`config.mk`:
```
export PLATFORM = asap7
export DESIGN_NAME = hazard_ctrl
export DESIGN_NICKNAME = d
export VERILOG_FILES = /design/src/rtl/hazard_ctrl.sv
export SDC_FILE = /design/constraint.sdc
export NUM_CORES = 1
export LEC_CHECK = 0
export BUFFER_PORTS_ARGS = -buffer_cell BUFx2_ASAP7_75t_R
export CAP_MARGIN = 5
export CORE_AREA = 3 3 10.3 15.9
export CORNER = BC
export CTS_CLUSTER_SIZE = 12
export DETAILED_ROUTE_END_ITERATION = 7
export DIE_AREA = 0 0 13.3 18.9
export GPL_ROUTABILITY_DRIVEN = 0
export PLACE_DENSITY = 0.63
export SLEW_MARGIN = 30
export SYNTH_ARGS = -nofsm -noshare
export SYNTH_HDL_FRONTEND = slang
export SYNTH_SLANG_ARGS = --single-unit
```
`constraint.sdc`:
```
# times in ps, capacitances in fF
create_clock -name clkCtrl -period 315 [get_ports clkCtrl]
set_input_delay 15.75 -clock clkCtrl [delete_from_list [all_inputs] [get_ports clkCtrl]]
set_output_delay 15.75 -clock clkCtrl [all_outputs]
set_load 1 [all_outputs]
```
`src/rtl/hazard_ctrl.sv`:
```
// Pipeline hazard controller for a five-stage core.
// Resolves, in fixed priority, data-memory wait (freeze), control redirect
// (branch/jump flush) and load-use (one-bubble stall) hazards.
//
// Ports
//   clkCtrl, rst                  : rising-edge clock, async active-high reset
//   IDEX_MemRead, IDEX_rt         : load in ID/EX and its destination register
//   IFID_rs, IFID_rt              : sources of the instruction in IF/ID
//   EXMEM_Branch/ZF/jump          : control transfer resolved in EX/MEM
//   EXMEM_MemRead/MemWrite        : data memory access in EX/MEM
//   mem_ready                     : data memory completes the access this cycle
//   PCWrite..EXMEMWrite           : stage enables (combinational)
//   IFID/IDEX/EXMEM_flush         : zero the target register's controls
//   MEMWB_bubble                  : insert a bubble into MEM/WB
//   pc_sel                        : 0 = PC+4, 1 = branch target, 2 = jump address
//   state                         : FSM state (registered)
//   stall_cnt, flush_cnt          : saturating event counters (registered)
//   mem_timeout                   : sticky memory-timeout flag (registered)
module hazard_ctrl (
  input  logic        clkCtrl,
  input  logic        rst,
  input  logic        IDEX_MemRead,
  input  logic [4:0]  IDEX_rt,
  input  logic [4:0]  IFID_rs,
  input  logic [4:0]  IFID_rt,
  input  logic        EXMEM_Branch,
  input  logic        EXMEM_ZF,
  input  logic        EXMEM_jump,
  input  logic        EXMEM_MemRead,
  input  logic        EXMEM_MemWrite,
  input  logic        mem_ready,
  output logic        PCWrite,
  output logic        IFIDWrite,
  output logic        IDEXWrite,
  output logic        EXMEMWrite,
  output logic        IFID_flush,
  output logic        IDEX_flush,
  output logic        EXMEM_flush,
  output logic        MEMWB_bubble,
  output logic [1:0]  pc_sel,
  output logic [1:0]  state,
  output logic [15:0] stall_cnt,
  output logic [15:0] flush_cnt,
  output logic        mem_timeout
);

  typedef enum logic [1:0] {
    StRun     = 2'd0,
    StStallLu = 2'd1,
    StFlush   = 2'd2,
    StMemWait = 2'd3
  } state_e;

  state_e      state_q, state_d;
  logic [15:0] stall_cnt_q, stall_cnt_d;
  logic [15:0] flush_cnt_q, flush_cnt_d;
  logic [3:0]  wait_cnt_q, wait_cnt_d;
  logic        mem_timeout_q, mem_timeout_d;

  logic mem_busy, redirect, loaduse;
  logic act_mem, act_redir, act_lu;

  always_comb begin
    mem_busy = (EXMEM_MemRead | EXMEM_MemWrite) & ~mem_ready;
    redirect = (EXMEM_Branch & EXMEM_ZF) | EXMEM_jump;
    loaduse  = IDEX_MemRead & (IDEX_rt != 5'd0) &
               ((IDEX_rt == IFID_rs) | (IDEX_rt == IFID_rt));

    // Same priority in every state; the stalled load-use pair is ignored for
    // one cycle so exactly one bubble goes in.
    act_mem   = mem_busy;
    act_redir = redirect & ~mem_busy;
    act_lu    = loaduse & ~mem_busy & ~redirect & (state_q != StStallLu);
  end

  // Combinational controls, forced inactive while reset is asserted.
  always_comb begin
    PCWrite      = 1'b1;
    IFIDWrite    = 1'b1;
    IDEXWrite    = 1'b1;
    EXMEMWrite   = 1'b1;
    IFID_flush   = 1'b0;
    IDEX_flush   = 1'b0;
    EXMEM_flush  = 1'b0;
    MEMWB_bubble = 1'b0;
    pc_sel       = 2'd0;
    state_d      = StRun;

    if (act_mem) begin
      PCWrite      = 1'b0;
      IFIDWrite    = 1'b0;
      IDEXWrite    = 1'b0;
      EXMEMWrite   = 1'b0;
      MEMWB_bubble = 1'b1;
      state_d      = StMemWait;
    end else if (act_redir) begin
      pc_sel      = EXMEM_jump ? 2'd2 : 2'd1;
      IFID_flush  = 1'b1;
      IDEX_flush  = 1'b1;
      EXMEM_flush = 1'b1;
      state_d     = StFlush;
    end else if (act_lu) begin
      PCWrite    = 1'b0;
      IFIDWrite  = 1'b0;
      IDEX_flush = 1'b1;
      state_d    = StStallLu;
    end

    if (rst) begin
      PCWrite      = 1'b0;
      IFIDWrite    = 1'b0;
      IDEXWrite    = 1'b0;
      EXMEMWrite   = 1'b0;
      IFID_flush   = 1'b0;
      IDEX_flush   = 1'b0;
      EXMEM_flush  = 1'b0;
      MEMWB_bubble = 1'b0;
      pc_sel       = 2'd0;
    end
  end

  always_comb begin
    stall_cnt_d = stall_cnt_q;
    if ((act_mem | act_lu) && (stall_cnt_q != 16'hFFFF)) begin
      stall_cnt_d = stall_cnt_q + 16'd1;
    end

    flush_cnt_d = flush_cnt_q;
    if (act_redir && (flush_cnt_q != 16'hFFFF)) begin
      flush_cnt_d = flush_cnt_q + 16'd1;
    end

    // Counts only while frozen inside MEMWAIT; any exit (or never entering)
    // leaves it at zero.
    wait_cnt_d    = 4'd0;
    mem_timeout_d = mem_timeout_q;
    if ((state_q == StMemWait) && mem_busy) begin
      wait_cnt_d = (wait_cnt_q == 4'd15) ? 4'd15 : wait_cnt_q + 4'd1;
      if (wait_cnt_d == 4'd15) begin
        mem_timeout_d = 1'b1;
      end
    end
  end

  always_ff @(posedge clkCtrl or posedge rst) begin
    if (rst) begin
      state_q       <= StRun;
      stall_cnt_q   <= 16'd0;
      flush_cnt_q   <= 16'd0;
      wait_cnt_q    <= 4'd0;
      mem_timeout_q <= 1'b0;
    end else begin
      state_q       <= state_d;
      stall_cnt_q   <= stall_cnt_d;
      flush_cnt_q   <= flush_cnt_d;
      wait_cnt_q    <= wait_cnt_d;
      mem_timeout_q <= mem_timeout_d;
    end
  end

  assign state       = state_q;
  assign stall_cnt   = stall_cnt_q;
  assign flush_cnt   = flush_cnt_q;
  assign mem_timeout = mem_timeout_q;

endmodule
```
# Yosys cells after proc, flatten, opt, wreduce, memory -nomap -nowiden
# Cells that the tools add are included.
[totals]
regBits = 39
input_bits = 24
word_cells = 60
[classes]
add_sub_neg = 3
eq_ne = 8
n_mux = 24
bitwise = 15
n_reduce_logical = 5
[ops]
columns = ["operator", "count"]
rows = [
  ["adder 16 x 1 -> 16 bit (second input constant)", 2],
  ["!= test 16 bit (second input constant)", 2],
  ["2-to-1 mux 1 bit", 16],
  ["2-to-1 mux 2 bit", 6],
  ["equality test 5 bit", 2],
  ["AND 1 bit", 8],
  ["equality test 4 bit (second input constant)", 2],
  ["2-to-1 mux 4 bit", 2],
  ["nonzero test 5 bit", 1],
  ["adder 4 x 1 -> 4 bit (second input constant)", 1],
  ["bitwise OR 1 bit", 4],
  ["logical AND 1 bit", 3],
  ["inverter 1 bit", 3],
  ["equality test 2 bit (second input constant)", 1],
  ["!= test 2 x 1 -> 1 bit (second input constant)", 1],
  ["AND reduction 2 bit", 1],
]

# Depth between registers and ports, before layout
# Gate-level depths: netlist of the first run.
[depth]
ltp_word = 10
mapped_depth = 7

# Worst setup path before layout of the first run
# Ideal clock, no wire load.
[synth_path]
path_type = "register to register"
startpoint = "register flush_cnt_q[1], in the netlist flush_cnt[1]"
endpoint = "register flush_cnt_q[2], in the netlist flush_cnt[2]"
setup_time_ps = 14.7
t_arrival_ps = 237.0
path_slack_ps = 63.3
path_stages_with_launch = 8
n_path_buf = 1
synth_period_minus_slack_ps = 251.7
path_cell_list = "DFFASRHQNx1 > OR4x1 > OR5x1 > OR4x1 > OAI21x1 > BUFx6f > OR3x2 > XNOR2x2"
[synth_between]
elab_chain_len = 2
word_cells_on_any_way = 3
[synth_lines]
columns = ["item", "line_no", "source"]
rows = [
  ["start: declaration", "56", "logic [15:0] flush_cnt_q, flush_cnt_d;"],
  ["start signal: assignment", "155", "flush_cnt_q <= flush_cnt_d;"],
  ["branches (longest 2 deep; another with adder 16 x 1 -> 16 bit)", "-", ""],
]
# Parallel ways; which one is timed is not known.
# A chain may end at the register's enable or synchronous reset.

# Worst setup path after layout of the first run
[layout_path]
startpoint = "register flush_cnt_q[1], in the netlist flush_cnt[1]"
endpoint = "register flush_cnt_q[10], in the netlist flush_cnt[10]"
# The elaborated chain is that of the path after synthesis.

==> impl_metrics.csv, run 1 <==
group,metric,value,unit
clock_tree,cts-buffers-inserted,5,
timing,setup_tns,0,ps
clock_tree,htree_levels,2,
grt,grt_pass1_vias,2190,
timing,fin_skew,2.25,ps
routing,routedWlPerCell,1.80,um
grt,grt_usage,0.0360,
worst_setup_path,end_kind,"flop",
worst_setup_path,critPathMaxFanout,12,
routing,via_per_inst,5.27,
place,place_area,40.4,um^2
timing,rsz0062_at_grt,"false",
grt,grt_remaining_overflow,0,
clock_tree,post_cts_resize_count,0,
final_layout,final_core_util,0.463,
timing,hold_violations,0,
run,drv_cap,0,
outcome,status,"complete, no violations",
die,fp.dieW,13.3,um
place,hpwl,627,um
final_layout,antenna_cells,0,
die,dieArea,251,um^2
clock_tree,clk_path_buf_depth,2,
final_layout,fin_area,41.6,um^2
grt,grt_pass1_wl,1120,um
power,max-vdd-ir-drop,0.00319,V
die,boundaryPins,69,
worst_setup_path,required,344,ps
routing,routed_wl,749,um
final_layout,most-common-layout-cells,"73 x BUFx2, 43 x INVx1, 39 x DFFASRHQNx1, 39 x TIEHIx1, 32 x XNOR2x2",
routing,drtIter0Drc,79,
logic_synthesis,synth_area_per_cell,0.149,um^2
logic_synthesis,yosysSeqAreaShare,0.470,
power,p_leak,21.9,nW
final_layout,final_nets,348,
worst_setup_path,path_class,"reg2reg",
hold_path,min_path_type,"in2async",
clock_tree,cts_num_sinks,39,
clock_tree,path_clk_slew,16,ps
final_layout,fillCellCount,516,
timing,fmax,3590,MHz
timing,worst_pin_slew,106,ps
power,p_per_area,16700,nW/um^2
routing,drc,0,
worst_setup_path,arrival,307,ps
logic_synthesis,synthesis.instances,211,
timing,setup_viol,0,
clock_tree,insertion_delay,42,ps
routing,vias,2197,
final_layout,layout-drive-gt1-share,0.418,
die,coreArea,89.9,um^2
routing,dr.pass1.iters,4,
power,power.total,695,uW
final_layout,layout_commonest_cell,"BUFx2",
final_layout,multiInputGateArea,14.3,um^2
logic_synthesis,synth.distinct_cells,25,
clock_tree,cts_tree,"done",
clock_tree,clock-root-buffer,"BUFx4",
timing,finalCritPeriodShare,0.885,
grt,grt_max_degree,45,
final_layout,seq_area,14.8,um^2
die,num_rows,46,
die,fp.dieH,18.9,um
place,io_buffers,68,
routing,ant_nets,0,
worst_setup_path,start_kind,"flop",
logic_synthesis,ys_warn_count,1,
final_layout,area_delta_synth_final,32.4,%
logic_synthesis,ys_seq_elements,39,
timing,max-slew-margin-rel,0.669,
logic_synthesis,syn_area,31.4,um^2
die,start_util,0.350,
timing,slew_violations,0,
timing,timing.final.crit_period,279,ps
final timing paths:
check	startpoint	to	slack, ps	depth (start not counted)
worst max register to register	flush_cnt[1]$_DFFE_PP0P_	flush_cnt[10]$_DFFE_PP0P_	36	6
min in group clkCtrl	mem_ready	wait_cnt_q[2]$_DFF_PP0_	5	3
max in group asynchronous	rst	stall_cnt[9]$_DFFE_PP0P_	283	3
worst max-delay path	flush_cnt[1]$_DFFE_PP0P_	flush_cnt[10]$_DFFE_PP0P_	36	6
worst min-delay path	rst	mem_timeout$_DFFE_PP0P_	1	3
worst min register to register	mem_timeout$_DFFE_PP0P_	mem_timeout$_DFFE_PP0P_	37	1
worst max-delay path, stage by stage, from the launching register on:
cell	delay, ps
DFFASRHQNx1	54
OR4x1	41
OR5x1	46
OR4x1	37
OAI21x1	38
NOR3x1	33
XNOR2x1	13
what timing repair did:
action | CTS | global route
hold endpoints to repair | 1 | 0
setup buffers | 0 | 0
hold buffers | 4 | 0
area by class of cell:
class | count | area share
clock buffer | 8 | 0.0224
inverter | 43 | 0.0452
multi-input combinational | 123 | 0.343
sequential | 39 | 0.355
tap | 92 | 0.0645
tie | 39 | 0.0410
timing repair buffer | 73 | 0.128
power by group:
part	internal (mW)	leakage (nW)	switching, mW
Sequential	0.236	4.61	0.0565
Clock	0.0705	0.728	0.0593
Combinational	0.156	16.6	0.117
Total	0.462	21.9	0.233
cells in the mapped netlist:
cell	number	share of area
OR3x1	9	0.025
NOR3x1	1	0.0051
AND3x1	7	0.019
AND4x1	5	0.016
XNOR2x1	1	0.0056
OAI21x1	8	0.030
AND2x2	10	0.028
INVx1	43	0.060
TIEHIx1	1	0.0014
BUFx2	4	0.0093
NAND2x1	3	0.0083
OR3x2	1	0.0032
AO21x1	2	0.0056
OA21x2	4	0.013
AND5x1	3	0.011
OA211x2	3	0.011
OR4x1	13	0.042
AOI211x1	1	0.0056
AOI21x1	5	0.019
XNOR2x2	32	0.16
BUFx6f	1	0.0046
OR2x2	5	0.014
DFFASRHQNx1	39	0.47
NOR2x1	8	0.022
OR5x1	2	0.0074
sequential cells by signal, summed over array words and instances, names as in the netlist:
register and count:
stall_cnt 16, state 2, mem_timeout 1, wait_cnt_q 4
flush_cnt 16
metal layers:
layer	wire [um]	share of wire	up-vias	track usage
M7	0	0	-	0
M6	0	0	0	0
M5	111	0.15	0	0.0369
M4	77	0.10	49	0.0214
M3	361	0.48	109	0.0722
M2	199	0.27	1174	0.0481
M1	-	-	865	-
stage by stage:
step,hold WS (ps),worst slack [ps],cells
after floorplan,15.5,63.3,249
after global placement,33.5,43.0,405
after detailed placement,33.7,39.5,405
after CTS,3.68,37.8,417
after global routing,3.52,30.2,417
final,1.39,36.2,417
kinds of logic after synthesis:
| logic type | after synthesis | synth area share |
|---|---|---|
| flip-flops | 39 | 0.470 |
| other | 1 | 0.00139 |
| XOR/XNOR | 33 | 0.169 |
| buffers and inverters | 48 | 0.0737 |
| AND/OR/NAND/NOR | 67 | 0.202 |
| AO/OA/AOI/OAI | 23 | 0.0835 |
No activity file was read; power rests on OpenSTA's default activity.
==> inputs of run 2 (changes only) <==
--- a/config.mk
+++ b/config.mk
@@ -7,13 +7,15 @@
 export LEC_CHECK = 0
 export BUFFER_PORTS_ARGS = -buffer_cell BUFx2_ASAP7_75t_R
 export CAP_MARGIN = 5
+export CELL_PAD_IN_SITES_DETAIL_PLACEMENT = 0
+export CELL_PAD_IN_SITES_GLOBAL_PLACEMENT = 1
 export CORE_AREA = 3 3 10.3 15.9
 export CORNER = BC
 export CTS_CLUSTER_SIZE = 12
 export DETAILED_ROUTE_END_ITERATION = 7
 export DIE_AREA = 0 0 13.3 18.9
 export GPL_ROUTABILITY_DRIVEN = 0
-export PLACE_DENSITY = 0.63
+export PLACE_DENSITY = 0.75
 export SLEW_MARGIN = 30
 export SYNTH_ARGS = -nofsm -noshare
 export SYNTH_HDL_FRONTEND = slang
==> run 2 against run 1 <==
  * Utilization shrank 0.15 points
  * Fmax shrank 0.49%
  * Non-clock buffer count grew 1
  * Hold slack gained 5.0 ps
  * Combinational power is essentially flat
  * Critical path type unchanged
==> impl_metrics.csv, run 2 (same netlist as run 1, synthesis figures left out) <==
group,metric,value,unit
grt,grt_pass1_vias,2227,
clock_tree,htree_levels,2,
worst_setup_path,path_class,"reg2reg",
routing,ant_nets,0,
worst_setup_path,crit_chain,"OR4x1 > OR5x1 > OR4x1 > OAI21x1 > NOR3x1 > XNOR2x1",
hold_path,min_path_type,"in2reg",
final_layout,seq_area,14.8,um^2
routing,drtIter0Drc,105,
routing,routed_wl,758,um
hold_path,holdPathStages,3,
worst_setup_path,cp_top_family,"simple AND/OR/NAND/NOR gates",
worst_setup_path,start_kind,"flop",
clock_tree,cts_num_sinks,39,
hold_path,min_to,"wait_cnt_q[2]$_DFF_PP0_",
die,boundaryPins,69,
grt,grt_remaining_overflow,0,
final_layout,most-common-layout-cells,"74 x BUFx2, 43 x INVx1, 39 x DFFASRHQNx1, 39 x TIEHIx1, 32 x XNOR2x2",
clock_tree,clock-root-buffer,"BUFx4",
final_layout,fillCellCount,543,
routing,routedWlPerCell,1.81,um
timing,timing.final.crit_period,280,ps
timing,fmax,3570,MHz
worst_setup_path,required,344,ps
worst_setup_path,r2r.worst_path.cells,6,
grt,grt_pass1_wl,1160,um
clock_tree,clk_path_buf_depth,2,
worst_setup_path,r2r-end,"flush_cnt[10]$_DFFE_PP0P_",
timing,setup_tns,0,ps
clock_tree,post_cts_resize_count,0,
place,hpwl,650,um
power,max-vdd-ir-drop,0.00266,V
worst_setup_path,critPathMaxStageDelay,55,ps
timing,fin_hold_ws,6.43,ps
timing,worst_pin_slew,110,ps
worst_setup_path,arrival,309,ps
hold_path,hp-start,"mem_ready",
final_layout,antenna_cells,0,
routing,vias,2211,
grt,grt_max_degree,28,
final_layout,area_delta_synth_final,32.0,%
final_layout,layout-drive-gt1-share,0.420,
timing,hold_violations,0,
worst_setup_path,reg2reg_slack,35,ps
clock_tree,cts_tree,"done",
timing,finalCritPeriodShare,0.889,
die,dieArea,251,um^2
clock_tree,path_clk_slew,17,ps
die,coreArea,89.9,um^2
worst_setup_path,r2r-start,"flush_cnt[1]$_DFFE_PP0P_",
timing,slew_violations,0,
power,p_leak,21.8,nW
die,start_util,0.350,
worst_setup_path,critPathMaxFanout,12,
grt,grt_usage,0.0366,
clock_tree,cts_setup_buffers,0,
routing,drc,0,
die,fp.dieW,13.3,um
final_layout,final_nets,349,
place,io_buffers,68,
power,p_per_area,16300,nW/um^2
timing,setup_viol,0,
final_layout,layout_commonest_cell,"BUFx2",
run,drv_cap,0,
worst_setup_path,crit_top_cell,"OR4x1",
timing,fin_skew,2.59,ps
worst_setup_path,cp_slowest_cell,"DFFASRHQNx1",
power,power.total,674,uW
outcome,status,"complete, no violations",
routing,dr.pass1.iters,3,
routing,via_per_inst,5.29,
die,fp.dieH,18.9,um
die,num_rows,46,
timing,rsz0062_at_grt,"false",
worst_setup_path,end_kind,"flop",
final_layout,final_core_util,0.462,
timing,max-slew-margin-rel,0.655,
clock_tree,insertion_delay,42,ps
final_layout,multiInputGateArea,14.3,um^2
worst_setup_path,cp.depth,6,
clock_tree,cts-buffers-inserted,5,
worst_setup_path,crit_buf_inv,0,
run 2: cell count changes in the layout (fill, tap and decap cells not counted):
cell | previous run | this run
BUFx2 | 73 | 74
BUFx8 | 2 | 0
INVx3 | 0 | 2
run 2: worst max path at each step:
stage | startpoint | slack (ps) | to
finish | flush_cnt[1]$_DFFE_PP0P_ | 35 | flush_cnt[10]$_DFFE_PP0P_
global route | flush_cnt[1]$_DFFE_PP0P_ | 26 | flush_cnt[10]$_DFFE_PP0P_
CTS | flush_cnt[1]$_DFFE_PP0P_ | 35 | flush_cnt[10]$_DFFE_PP0P_
detailed placement | flush_cnt[1]$_DFFE_PP0P_ | 36 | flush_cnt[10]$_DFFE_PP0P_
global placement | flush_cnt[1]$_DFFE_PP0P_ | 40 | flush_cnt[2]$_DFFE_PP0P_
floorplan | flush_cnt[1]$_DFFE_PP0P_ | 63 | flush_cnt[2]$_DFFE_PP0P_
run 2: power breakdown:
part | switching [mW] | total, mW | internal [mW]
Sequential | 0.0571 | 0.293 | 0.236
Clock | 0.0631 | 0.109 | 0.0455
Combinational | 0.117 | 0.273 | 0.156
run 2: worst reg2reg max path, stage delays in order, from the launching register on:
cell and delay, ps:
DFFASRHQNx1 55, OR4x1 42, OR5x1 46, OR4x1 38
OAI21x1 39, NOR3x1 34, XNOR2x1 13
run 2: through the flow:
stage / cells / instance area [um^2] / setup WS, ps
3_5_place_dp: 405 / 40.4 / 36.4
3_3_place_gp: 405 / 40.4 / 40.4
4_1_cts: 418 / 41.5 / 35.2
6_report: 418 / 41.5 / 34.8
5_1_grt: 418 / 41.5 / 26.3
2_1_floorplan: 249 / 33.1 / 63.3
run 2: cell type report:
type	instances	share of cell area
Timing Repair Buffer	74	0.130
Multi-Input combinational cell	123	0.344
Tie cell	39	0.0411
Clock buffer	6	0.0141
Tap cell	92	0.0647
Clock inverter	2	0.00351
Inverter	43	0.0453
Sequential cell	39	0.356
run 2: routing by layer:
metal,part of all wire,track usage,wire (um)
M2,0.27,0.0515,203
M4,0.12,0.0258,91
M5,0.16,0.0356,118
M3,0.46,0.0693,346
M6,0,0,0
M7,0,0,0
run 2: what timing repair did:
item | in CTS | in global routing
hold endpoints to repair | 13 | 0
hold buffers | 5 | 0
setup endpoints to repair | 0 | 0
==> inputs of run 3 (changes only) <==
==> constraint.sdc (replaced) <==
# times in ps, capacitances in fF
create_clock -name clkCtrl -period 315 [get_ports clkCtrl]
set_input_delay 31.5 -clock clkCtrl [delete_from_list [all_inputs] [get_ports clkCtrl]]
set_output_delay 31.5 -clock clkCtrl [all_outputs]
set_load 1 [all_outputs]
==> run 3 against run 2 <==
  * Critical path type unchanged
  * Combinational power about the same
  * Largest cell class unchanged
  * First-iteration DRC count down 30%
  * Via count down 2.1%
  * Non-clock buffer count down 5
  * Design area down 0.39%
==> impl_metrics.csv, run 3 (same netlist as run 1, synthesis figures left out) <==
group,metric,value,unit
outcome,status,"complete, no violations",
routing,via_per_inst,5.24,
timing,slew_violations,0,
timing,setup_tns,0,ps
routing,dr.pass1.iters,2,
clock_tree,cts_setup_buffers,0,
worst_setup_path,crit_chain,"OR4x1 > OR5x1 > OR4x1 > OAI21x1 > OR3x2 > XNOR2x2",
power,p_leak,21.8,nW
routing,drt-m2-wl,204,um
clock_tree,clk_path_buf_depth,2,
clock_tree,post_cts_resize_count,0,
worst_setup_path,path_class,"reg2reg",
clock_tree,cts-buffers-inserted,5,
clock_tree,cts_num_sinks,39,
grt,grt_pass1_vias,2194,
final_layout,final_nets,344,
timing,rsz0062_at_grt,"false",
clock_tree,cts_tree,"done",
timing,max-slew-margin-rel,0.734,
clock_tree,insertion_delay,42,ps
grt,grt_remaining_overflow,0,
worst_setup_path,required,345,ps
worst_setup_path,crit_buf_inv,0,
routing,drc,0,
hold_path,min_path_type,"in2reg",
clock_tree,clock-root-buffer,"BUFx4",
grt,grt_usage,0.0365,
die,fp.dieH,18.9,um
worst_setup_path,critPathLaunch,"flush_cnt[1]$_DFFE_PP0P_",
final_layout,layout-drive-gt1-share,0.411,
hold_path,hp-start,"EXMEM_Branch",
timing,hold_violations,0,
grt,grt.busiest_layer,"M3",
grt,grtUsagem3,0.0696,
final_layout,area_delta_synth_final,31.4,%
worst_setup_path,cp.depth,6,
grt,grt_pass1_wl,1160,um
grt,grt_use_m2,0.0510,
worst_setup_path,critPathMaxStageDelay,54,ps
die,fp.dieW,13.3,um
worst_setup_path,arrival,308,ps
routing,routed_wl,756,um
run,drv_cap,0,
power,max-vdd-ir-drop,0.00329,V
worst_setup_path,cp_slowest_cell,"DFFASRHQNx1",
final_layout,antenna_cells,0,
worst_setup_path,r2r-start,"flush_cnt[1]$_DFFE_PP0P_",
die,coreArea,89.9,um^2
clock_tree,path_clk_slew,17,ps
worst_setup_path,r2r-end,"flush_cnt[2]$_DFFE_PP0P_",
final_layout,final_core_util,0.460,
hold_path,min_to,"state[1]$_DFF_PP0_",
place,placed_cells,405,
worst_setup_path,cp_top_family,"simple AND/OR/NAND/NOR gates",
final_layout,fin_cells,413,
worst_setup_path,reg2reg_slack,37,ps
timing,fin_hold_ws,3.35,ps
worst_setup_path,start_kind,"flop",
timing,setup_viol,0,
routing,wl_m4,90,um
timing,fmax,3600,MHz
die,boundaryPins,69,
routing,routed-wl-m3,348,um
worst_setup_path,end_kind,"flop",
timing,fin_skew,2.20,ps
timing,worst_pin_slew,85.0,ps
timing,timing.final.crit_period,278,ps
timing,finalCritPeriodShare,0.882,
hold_path,holdPathStages,3,
place,hpwl,645,um
worst_setup_path,r2r.worst_path.cells,6,
power,p_per_area,16800,nW/um^2
clock_tree,htree_levels,2,
routing,vias,2164,
die,start_util,0.350,
grt,m4_usage,0.0275,
clock_tree,postCtsHoldBufs,0,
final_layout,most-common-layout-cells,"69 x BUFx2, 43 x INVx1, 39 x DFFASRHQNx1, 39 x TIEHIx1, 32 x XNOR2x2",
die,dieArea,251,um^2
grt,grt_max_degree,32,
worst_setup_path,critPathMaxFanout,12,
routing,routedWlPerCell,1.83,um
die,num_rows,46,
place,io_buffers,68,
final_layout,layout_commonest_cell,"BUFx2",
routing,ant_nets,0,
routing,drtIter0Drc,73,
worst_setup_path,crit_top_cell,"OR4x1",
==> run 3: power by group <==
group	total, mW	switching [mW]	leakage (nW)	internal, mW
combinational	0.271	0.116	16.4	0.155
clock	0.130	0.0598	0.728	0.0705
sequential	0.293	0.0573	4.61	0.236
total	0.695	0.234	21.8	0.461
==> run 3: worst register-to-register path, stage by stage, from the launching register on <==
cell and delay [ps]:
DFFASRHQNx1 54, OR4x1 41, OR5x1 46, OR4x1 38
OAI21x1 39, OR3x2 27, XNOR2x2 21
==> run 3: cell type report <==
class                           count  area, um^2
Clock buffer                        8       0.933
Fill cell                         491        48.6
Inverter                           43        1.88
Multi-Input combinational cell    123        14.3
Sequential cell                    39        14.8
Tap cell                           92        2.68
Tie cell                           39        1.71
Timing Repair Buffer               69        5.04
==> run 3: worst max-delay path by stage <==
stage | end | slack, ps
floorplan | flush_cnt[2]$_DFFE_PP0P_ | 63
global placement | flush_cnt[2]$_DFFE_PP0P_ | 40
detailed placement | flush_cnt[5]$_DFFE_PP0P_ | 39
CTS | flush_cnt[8]$_DFFE_PP0P_ | 37
global route | flush_cnt[10]$_DFFE_PP0P_ | 29
finish | flush_cnt[2]$_DFFE_PP0P_ | 37
==> run 3: metal layers <==
metal / part of all wire / vias up
M3: 0.46 / 92
M6: 0 / 0
M2: 0.27 / 1165
M4: 0.12 / 50
M7: 0 / -
M5: 0.15 / 0
M1: - / 857
==> run 3: stage by stage <==
step	power, mW	instance area (um^2)	worst slack [ps]
final	0.695	41.3	37.1
after global routing	0.727	41.3	28.8
after CTS	0.705	41.3	36.9
after detailed placement	0.575	40.4	38.5
after global placement	0.573	40.4	40.4
after floorplan	0.483	33.1	63.3
